<file path="config.mk">
export PLATFORM = ihp-sg13g2
export DESIGN_NAME = pipe_hazard_ctrl
export DESIGN_NICKNAME = d
export VERILOG_FILES = /design/src/rtl/pipe_pkg.sv /design/src/rtl/hz_sat_counter.sv /design/src/rtl/pipe_hazard_ctrl.sv
export SDC_FILE = /design/constraint.sdc
export NUM_CORES = 1
export LEC_CHECK = 0
export BUFFER_PORTS_ARGS = -buffer_cell sg13g2_buf_2
export CAP_MARGIN = 15
export CORE_AREA = 24 24 87 90
export CTS_CLUSTER_DIAMETER = 100
export CTS_CLUSTER_SIZE = 5
export DETAILED_ROUTE_END_ITERATION = 6
export DIE_AREA = 0 0 111 114
export SLEW_MARGIN = 20
export SYNTH_ARGS = -nofsm -noshare
export SYNTH_HDL_FRONTEND = slang
export SYNTH_SLANG_ARGS = --single-unit
</file>
<file path="constraint.sdc">
create_clock -name CLK -period 0.97 [get_ports CLK]
set_clock_uncertainty 0.15 [all_clocks]
set_input_delay 0.194 -clock CLK [delete_from_list [all_inputs] [get_ports CLK]]
set_output_delay 0.194 -clock CLK [all_outputs]
set_load 0.05 [all_outputs]
</file>
<file path="src/rtl/pipe_pkg.sv">
// Shared types and constants for the pipeline hazard controller.
package pipe_pkg;

  localparam int REG_ADDR_W = 5;
  localparam logic [REG_ADDR_W-1:0] REG_ZERO = 5'd0;
  localparam int REDIRECT_FLUSH_DEF = 2;

  typedef enum logic [1:0] {
    RUN   = 2'd0,
    FLUSH = 2'd1,
    BUSY  = 2'd2
  } hz_state_t;

endpackage

</file>
<file path="src/rtl/hz_sat_counter.sv">
// Saturating up-counter with enable; sticks at all-ones, async active-low clear.
module hz_sat_counter #(
  parameter int W = 32
) (
  input  logic         CLK,
  input  logic         Reset,
  input  logic         en,
  output logic [W-1:0] count
);

  always_ff @(posedge CLK or negedge Reset) begin
    if (!Reset) begin
      count <= '0;
    end else if (en && (count != '1)) begin
      count <= count + W'(1);
    end
  end

endmodule

</file>
<file path="src/rtl/pipe_hazard_ctrl.sv">
// Load-use / redirect / multi-cycle-busy hazard control for PC, IF/ID and ID/EXE.
// Performance counters are built only when HAZARD_PERF_EN is defined.
module pipe_hazard_ctrl
  import pipe_pkg::*;
#(
  parameter int REDIRECT_FLUSH = REDIRECT_FLUSH_DEF,
  parameter int CNT_W          = 32
) (
  input  logic                  CLK,
  input  logic                  Reset,
  input  logic                  idValid,
  input  logic [REG_ADDR_W-1:0] idRs,
  input  logic [REG_ADDR_W-1:0] idRt,
  input  logic                  idUsesRs,
  input  logic                  idUsesRt,
  input  logic                  exeMemRead,
  input  logic                  exeRegShouldWrite,
  input  logic [REG_ADDR_W-1:0] exeRegWriteAddress,
  input  logic                  exeRedirect,
  input  logic                  exeBusy,
  output logic                  pcStall,
  output logic                  ifidStall,
  output logic                  ifidFlush,
  output logic                  idexeBubble
`ifdef HAZARD_PERF_EN
  ,
  output logic [CNT_W-1:0]      stallCount,
  output logic [CNT_W-1:0]      flushCount
`endif
);

  localparam logic [2:0] RELOAD = 3'(REDIRECT_FLUSH - 1);

  if ((REDIRECT_FLUSH < 1) || (REDIRECT_FLUSH > 7)) begin : g_bad_flush
    $error("REDIRECT_FLUSH must be within 1..7");
  end
  if (CNT_W < 1) begin : g_bad_cnt
    $error("CNT_W must be positive");
  end

  hz_state_t  state, stateNext;
  logic [2:0] flushLeft, flushLeftNext;
  logic       lu;

  assign lu = idValid & exeMemRead & exeRegShouldWrite & (exeRegWriteAddress != REG_ZERO) &
              ((idUsesRs & (idRs == exeRegWriteAddress)) |
               (idUsesRt & (idRt == exeRegWriteAddress)));

  always_ff @(posedge CLK or negedge Reset) begin
    if (!Reset) begin
      state     <= RUN;
      flushLeft <= 3'd0;
    end else begin
      state     <= stateNext;
      flushLeft <= flushLeftNext;
    end
  end

  // Priority is redirect > busy > load-use; FLUSH discards decode so lu is ignored there.
  always_comb begin
    stateNext     = state;
    flushLeftNext = flushLeft;
    pcStall       = 1'b0;
    ifidStall     = 1'b0;
    ifidFlush     = 1'b0;
    idexeBubble   = 1'b0;
    case (state)
      FLUSH: begin
        ifidFlush   = 1'b1;
        idexeBubble = 1'b1;
        if (exeRedirect) begin
          flushLeftNext = RELOAD;
          stateNext     = (RELOAD == 3'd0) ? RUN : FLUSH;
        end else if (flushLeft <= 3'd1) begin
          flushLeftNext = 3'd0;
          stateNext     = RUN;
        end else begin
          flushLeftNext = flushLeft - 3'd1;
        end
      end
      default: begin
        if (exeRedirect) begin
          ifidFlush     = 1'b1;
          idexeBubble   = 1'b1;
          flushLeftNext = RELOAD;
          stateNext     = (RELOAD == 3'd0) ? RUN : FLUSH;
        end else if (exeBusy) begin
          pcStall   = 1'b1;
          ifidStall = 1'b1;
          stateNext = BUSY;
        end else begin
          stateNext = RUN;
          if (lu) begin
            pcStall     = 1'b1;
            ifidStall   = 1'b1;
            idexeBubble = 1'b1;
          end
        end
      end
    endcase
    // Keep ID/EXE empty and IF/ID flushed while reset is held.
    if (!Reset) begin
      pcStall     = 1'b0;
      ifidStall   = 1'b0;
      ifidFlush   = 1'b1;
      idexeBubble = 1'b1;
    end
  end

`ifdef HAZARD_PERF_EN
  hz_sat_counter #(.W(CNT_W)) u_stall_cnt (
    .CLK   (CLK),
    .Reset (Reset),
    .en    (pcStall),
    .count (stallCount)
  );

  hz_sat_counter #(.W(CNT_W)) u_flush_cnt (
    .CLK   (CLK),
    .Reset (Reset),
    .en    (ifidFlush & Reset),
    .count (flushCount)
  );
`endif

endmodule

</file>
==> flow_summary.yaml, run 1 <==
status:
  status: "finished with violations"
  violations: "setup timing"
place:
  port_buffers: 27
  dp_slack_ns: -0.377
  finalWeightedCongestion: 0.565
  dp.final_hpwl_microns: 1900
pwr:
  p_leak_nw: 169
  power_density_mw_per_mm2: 447
  irDropWorstVdd_uv: 4270
  finalPower_uw: 544
timing:
  min_period_over_period_pct: 140
  worst_slack_ns: -0.392
  tightest_slew_ns: 0.158
  drv_fanout: 0
  max_freq_ghz: 0.734
  slew_viol_final: 0
  setup-tns-final_ns: -1.29
  slew-limit-headroom_pct: 93.7
  rsz0062_at_grt: "yes"
  hold_viol: 0
  timing.final.crit_period_ns: 1.36
  setup_viol: 4
yosys:
  synth-simple-area-share_pct: 28.4
  synth_comb_area_leader: "simple AND/OR/NAND/NOR gates"
  synth_area_leader_cell: "dfrbpq_1"
  synthXorXnorAreaFrac_pct: 20.8
  yosysSeqAreaShare_pct: 35.2
  syn_inst: 48
  syn_area_sq_um: 697
  yosysWarningCount: 1
  postSynthAreaPerCell_sq_um: 14.5
  synth_compound_area_share_pct: 10.7
  synth_top_area_share_pct: 35.2
  synth_area_leaders: "dfrbpq_1 35%, xor2_1 17%, o21ai_1 6.5%, nor4_2 6.3%, nor3_1 5.2%"
  yosys_register_bits: 5
  synth.distinct_cells: 18
  muxShareOfSynthArea_pct: 0
  synth_nets: 72
critical_path:
  worstPathArrival_ns: 1.02
  crit_type: "primary input to output port"
  cp.required_ns: 0.63
  crit_path_max_fanout: 3
  path_delay_family: "compound AO/OA/AOI/OAI gates"
  critPathBufInv: 2
  cp-end-kind: "output port"
  crit_chain: "buf_8 -> xor2_1 -> nor4_2 -> a22oi_1 -> o21ai_1 -> buf_4"
  crit_slowest_cell: "buf_4"
  max_stage_delay_ns: 0.18
  start_kind: "primary input"
min_path:
  hold_class: "primary input to flip-flop"
routing:
  wire_per_inst_microns: 25.6
  via_per_inst: 4.92
  vias: 443
  firstDrtPassIters: 4
  wl_microns: 2300
  ant_nets: 0
  drtIter0Drc: 32
  drc_errors: 0
finish:
  fill_cells: 265
  final_nets: 115
  fin_util_pct: 32.0
  area_growth_pct: 74.5
  final_common_cell: "buf_2"
  drive_gt1_share_pct: 42.2
  final_cell_mix: "23 x buf_2, 9 x buf_1, 8 x xor2_1, 6 x buf_8"
  diodes: 0
die:
  io_pins: 28
  tap_cells: 0
  core_sq_mm: 0.00380
  die_area_sq_mm: 0.0127
  fp-row-count: 16
  die_x_microns: 111
  die_y_microns: 114
  initial_core_util_pct: 18.3
global_route:
  grt-ovfl-total: 0
  grt_pass1_vias: 514
  grt_max_degree: 6
  antenna_found_initial: 0
  grt_usage_pct: 2.70
  grt_pass1_wl_microns: 3550
clock_tree:
  cts_buffer_depth: 2
  cts.clk_slew.worst_paths_ns: 0.04
  clock_latency_ns: 0.14
  htree_num_levels: 1
  cts_tree: "done"
  root_buffer: "buf_2"
  numCtsBuffers: 3
  clock_sinks: 5
run:
  max_cap_viol_count: 0
cells in the mapped netlist (all sizes together):
cell,n
nor2b,1
buf,1
inv,5
nor4,3
nand2b,2
nor3,4
a21oi,2
xor2,8
or4,1
o21ai,5
and2,2
nand3,1
or2,1
dfrbpq,5
nand2,4
xnor2,2
a22oi,1
kinds of logic (layout without fill, tap and decap cells):
family	after synthesis	count (layout)
compound gates	8	8
xor+xnor	10	10
buf+inv	6	48
flops	5	5
simple gates	19	19
tightest hold or removal path: cells and delay by family:
| family | cells | cell delay (ns) |
|---|---|---|
| buffers and inverters | 3 | 0.17 |
| AND/OR/NAND/NOR | 1 | 0.03 |
layer usage:
layer,vias to the layer above,global-route usage (%),wire length (microns)
Metal3,4,4.92,1200
Metal1,251,-,-
Metal4,0,0,18
Metal5,-,0,0
Metal2,188,5.98,1090
cell type report:
class	instances	area, sq um	share of cell area, %
multi-input cells	37	428	35.2
inverters	5	32.7	2.69
flip-flops and latches	5	245	20.1
clock buffers	3	27.2	2.24
clock inverters	1	5.44	0.448
repair buffers	39	477	39.3
registers in the layout, summed over array words and instances (netlist names):
signal	flops
flushLeft	3
state	2
power by group:
group | total [mW] | switching, mW | internal, mW
logic | 0.146 | 0.0609 | 0.0852
registers | 0.286 | 0.00361 | 0.282
clock network | 0.112 | 0.0480 | 0.0636
total | 0.544 | 0.112 | 0.431
stage by stage:
stage	instance area [sq um]	hold WS [ns]	instances
finish	1220	0.141	90
floorplan	700	0.0967	48
global placement	1010	0.132	84
detailed placement	1010	0.137	84
global route	1220	0.142	90
CTS	1150	0.134	89
repair_timing:
item,CTS,global route
hold buffers,0,0
setup buffers,1,1
endpoints found under the setup margin,4,5
pin swaps,7,6
gates resized for setup,12,6
gates cloned,0,0
endpoints found under the hold margin,0,0
worst paths after layout:
check	cells after the start	endpoint	start	slack [ns]
max in group asynchronous	2	flushLeft[0]	Reset	0.39
setup / recovery	6	ifidStall	exeRegWriteAddress[0]	-0.39
hold / removal	4	state[1]	exeBusy	0.14
min in group asynchronous	2	flushLeft[2]	Reset	0.26
setup reg to reg	5	flushLeft[0]	state[0]	0.08
hold reg to reg	2	flushLeft[2]	flushLeft[2]	0.15
Power figures use the tool's default switching activity.
==> run 2, diff against run 1 <==
==> constraint.sdc (replaced) <==
create_clock -name CLK -period 1.6 [get_ports CLK]
set_clock_uncertainty 0.15 [all_clocks]
set_input_delay 0.32 -clock CLK [delete_from_list [all_inputs] [get_ports CLK]]
set_output_delay 0.32 -clock CLK [all_outputs]
set_load 0.05 [all_outputs]
==> run 2 against run 1 <==
Compared with the run above:
- the run now ends clean
- largest power group unchanged
- routed wire length down 1.3%
- final area down 6.4%
- combinational power down 43%
- sequential share of layout area up 1.4 points
- clock power down 39%
- non-clock buffer count down 10
- flip-flop and latch count unchanged
- count of clock-buffer cells in the layout unchanged
- global-route usage down 0.13 points
- first-iteration DRC count down 3.1%
- die area unchanged
==> flow_summary.yaml, run 2 (synthesis results as in run 1) <==
timing:
  fin_hold_ws_ns: 0.156
  setup_viol: 0
  drv_fanout: 0
  max_freq_ghz: 0.628
  rsz0062_at_grt: "yes"
  timing.final.crit_period_ns: 1.59
  tightest_slew_ns: 0.174
  setup-tns-final_ns: 0
  min_period_over_period_pct: 99.5
  slew_viol_final: 0
  slew-limit-headroom_pct: 93.0
  hold_viol: 0
die:
  die_y_microns: 114
  tap_cells: 0
  io_pins: 28
  initial_core_util_pct: 18.3
  die_x_microns: 111
  core_sq_mm: 0.00380
  fp-row-count: 16
  die_area_sq_mm: 0.0127
clock_tree:
  cts_buffer_depth: 2
  root_buffer: "buf_2"
  cts.clk_slew.worst_paths_ns: 0.04
  numCtsBuffers: 3
  htree_num_levels: 1
  cts_tree: "done"
  clock_latency_ns: 0.14
  clock_sinks: 5
  cts_hold_buffers: 0
place:
  dp.final_hpwl_microns: 1870
  port_buffers: 27
  dpl_cell_area_sq_um: 949
  finalWeightedCongestion: 0.619
min_path:
  min_delay_path_depth: 2
  min_from: "flushLeft[2]"
  worstHoldEndpoint: "flushLeft[2]"
  hold_class: "flip-flop to flip-flop"
critical_path:
  r2r-end: "flushLeft[0]"
  worstPathArrival_ns: 1.12
  reg2regPathDepth: 4
  cp-end-kind: "output port"
  r2r-start: "state[0]"
  start_kind: "primary input"
  cp.required_ns: 1.13
  reg2reg_slack_ns: 0.73
  crit_path_start: "idRs[4]"
  crit_type: "primary input to output port"
  crit_path_max_fanout: 2
routing:
  drc_errors: 0
  wl_microns: 2280
  drtIter0Drc: 31
  metal2_length_microns: 994
  via_per_inst: 5.33
  route.metal3.wl_microns: 1240
  wire_per_inst_microns: 28.4
  ant_nets: 0
  wl_metal4_microns: 39
  firstDrtPassIters: 4
  vias: 426
pwr:
  finalPower_uw: 325
  p_leak_nw: 172
  irDropWorstVdd_uv: 472
  power_density_mw_per_mm2: 286
global_route:
  grt_max_degree: 7
  grt_usage_pct: 2.56
  grt_pass1_wl_microns: 3360
  grt_pass1_vias: 492
  grt-ovfl-total: 0
  antenna_found_initial: 0
finish:
  fin_util_pct: 29.9
  top_regs: "flushLeft x3, state x2"
  final_common_cell: "buf_2"
  diodes: 0
  area_growth_pct: 63.3
  largest_register_ffs: 3
  drive_gt1_share_pct: 40.0
  fill_cells: 273
  final_nets: 105
  largest-register: "flushLeft"
  final_cell_mix: "21 x buf_2, 8 x xor2_1, 6 x inv_1"
  final_area_sq_mm: 0.00114
run:
  max_cap_viol_count: 0
status:
  status: "finished, final reports clean"
==> run 2: what timing repair did <==
item,CTS,global route
setup endpoints to repair,0,3
gates resized for setup,0,11
setup buffers,0,0
==> run 2: critical path, stage by stage <==
cell and delay (ns):
buf_8 0.06, xor2_1 0.11, nor4_2 0.16, a22oi_1 0.12, o21ai_1 0.17, buf_4 0.18
==> run 2: layer usage <==
metal	GRT usage (%)	share of wire (%)	vias up
Metal1	-	-	231
Metal2	4.97	44	186
Metal3	5.20	55	9
Metal4	0	1.7	0
Metal5	0	0	-
==> run 2: where the power goes <==
group          internal (mW)  switching (mW)
registers              0.171         0.00194
logic                 0.0489          0.0343
clock network         0.0386          0.0299
total                  0.259          0.0662
==> run 2: through the flow <==
| stage | std cells | setup slack [ns] |
|---|---|---|
| 2_1_floorplan | 48 | -0.235 |
| 3_3_place_gp | 76 | 0.0574 |
| 3_5_place_dp | 76 | 0.0143 |
| 4_1_cts | 80 | 0.0144 |
| 5_1_grt | 80 | -0.0449 |
| 6_report | 80 | 0.00858 |
==> run 2: how the worst max path moves through the flow <==
stage / endpoint / cells after the start
after floorplan: pcStall / 5
after global placement: ifidStall / 6
after detailed placement: pcStall / 6
after CTS: pcStall / 6
after global routing: pcStall / 6
final: pcStall / 6
==> run 2: cell type report <==
type,instances,area [sq um],area share (%)
Inverter,5,27.2,2.39
Sequential cell,5,245,21.5
Clock inverter,1,5.44,0.478
Multi-Input combinational cell,37,417,36.7
Timing Repair Buffer,29,415,36.5
Clock buffer,3,27.2,2.39
==> run 3, diff against run 2 <==
==> constraint.sdc (replaced) <==
create_clock -name CLK -period 1.3 [get_ports CLK]
set_clock_uncertainty 0.15 [all_clocks]
set_input_delay 0.26 -clock CLK [delete_from_list [all_inputs] [get_ports CLK]]
set_output_delay 0.26 -clock CLK [all_outputs]
set_load 0.05 [all_outputs]
==> run 3 against run 2 <==
Compared with the run above:
- highest routed layer unchanged
- the run now ends with setup timing unresolved
- total power grew 24%
- flip-flop and latch count stayed put
- final area increased by 4.1%
==> flow_summary.yaml, run 3 (synthesis results as in run 1) <==
status:
  status: "finished with violations"
  violations: "setup timing"
timing:
  max_freq_ghz: 0.690
  min_period_over_period_pct: 111
  hold_viol: 0
  setup_viol: 3
  rsz0062_at_grt: "yes"
  timing.final.crit_period_ns: 1.45
  tightest_slew_ns: 0.158
  slew_viol_final: 0
  worst_slack_ns: -0.149
  drv_fanout: 0
  slew-limit-headroom_pct: 93.7
routing:
  wl_metal4_microns: 23
  route.metal3.wl_microns: 1210
  vias: 452
  wire_per_inst_microns: 26.0
  ant_nets: 0
  top_layer: "Metal4"
  wl_microns: 2270
  drtIter0Drc: 30
  metal2_length_microns: 1030
  drc_errors: 0
  via_per_inst: 5.20
  firstDrtPassIters: 4
clock_tree:
  clock_sinks: 5
  root_buffer: "buf_2"
  cts.clk_slew.worst_paths_ns: 0.03
  cts_hold_buffers: 0
  cts_tree: "done"
  clock_latency_ns: 0.14
  numCtsBuffers: 3
  cts_buffer_depth: 2
  htree_num_levels: 1
place:
  finalWeightedCongestion: 0.572
  place_inst: 82
  dp.final_hpwl_microns: 1880
  port_buffers: 27
  dp_slack_ns: -0.168
min_path:
  hold_class: "primary input to flip-flop"
  min_delay_path_depth: 3
global_route:
  grt_usage_pct: 2.67
  grt_pass1_vias: 543
  grt_max_degree: 6
  grt_pass1_wl_microns: 3590
  grt-ovfl-total: 0
  antenna_found_initial: 0
pwr:
  irDropWorstVdd_uv: 791
  power.switching_uw: 83.3
  power_density_mw_per_mm2: 340
  internal-power_uw: 320
  power_frac_seq_pct: 52.8
  p_comb_share_pct: 26.1
  p_leak_nw: 171
  p_clk_share_pct: 21.1
  p_sw_share_pct: 20.6
die:
  tap_cells: 0
  io_pins: 28
  fp-row-count: 16
  die_area_sq_mm: 0.0127
  core_sq_mm: 0.00380
  initial_core_util_pct: 18.3
  die_y_microns: 114
  die_x_microns: 111
finish:
  final_nets: 112
  drive_gt1_share_pct: 37.9
  top_regs: "flushLeft x3, state x2"
  area_growth_pct: 70.1
  final_cell_mix: "19 x buf_2, 9 x buf_1, 8 x xor2_1, 6 x inv_1, 6 x buf_8"
  largest_register_ffs: 3
  diodes: 0
  fin_cells: 87
  final_common_cell: "buf_2"
  largest-register: "flushLeft"
run:
  max_cap_viol_count: 0
critical_path:
  reg2regPathDepth: 5
  crit_path_max_fanout: 2
  cp.required_ns: 0.89
  crit_type: "primary input to output port"
  start_kind: "primary input"
  worstPathArrival_ns: 1.04
  cp-end-kind: "output port"
run 3: what timing repair did:
| action | CTS | global route |
|---|---|---|
| endpoints found under the setup margin | 3 | 4 |
| cloned | 0 | 0 |
| hold endpoints to repair | 0 | 0 |
| gates resized for setup | 8 | 5 |
| pin swaps | 7 | 4 |
| setup buffers | 1 | 0 |
run 3: path summary, 6_finish.rpt:
path,start,to,slack (ns)
min,exeBusy,state[1],0.15
min in group asynchronous,Reset,flushLeft[1],0.31
max,idRs[0],pcStall,-0.15
max reg2reg,state[0],flushLeft[0],0.36
min reg2reg,flushLeft[2],flushLeft[2],0.15
max in group asynchronous,Reset,state[1],0.67
run 3: metrics by stage:
step                utilization (%)  TNS [ns]  hold slack, ns  cell area, sq um  total power, mW
global route                   31.2    -0.614           0.163              1180            0.424
CTS                            29.5    -0.421           0.153              1120            0.397
detailed placement             26.1    -0.452           0.142               992            0.298
floorplan                         -    -0.676           0.115               699            0.254
finish                         31.2    -0.443           0.148              1180            0.403
global placement               26.1    -0.293           0.131               992            0.296
run 3: final cells by class:
class	instances	area, sq um
fillers	266	2620
repair buffers	36	455
multi-input cells	37	425
flip-flops and latches	5	245
clock buffers	3	27.2
inverters	5	27.2
clock inverters	1	5.44
run 3: routing by layer:
metal	up-vias	global-route usage, %
Metal3	10	5.09
Metal4	0	0
Metal5	-	0
Metal2	197	5.63
Metal1	245	-
run 3: worst max-delay path: stages:
cell and delay (ns):
buf_16 0.06, xor2_1 0.11, nor4_2 0.15, a22oi_1 0.11, o21ai_1 0.17, buf_4 0.18
run 3: power by group through the flow:
stage	registers (mW)	logic (mW)	clock network, mW
2_1_floorplan	0.215	0.0395	0
3_3_place_gp	0.215	0.0813	0
3_5_place_dp	0.215	0.0832	0
4_1_cts	0.213	0.0960	0.0879
5_1_grt	0.213	0.114	0.0964
6_report	0.213	0.105	0.0851
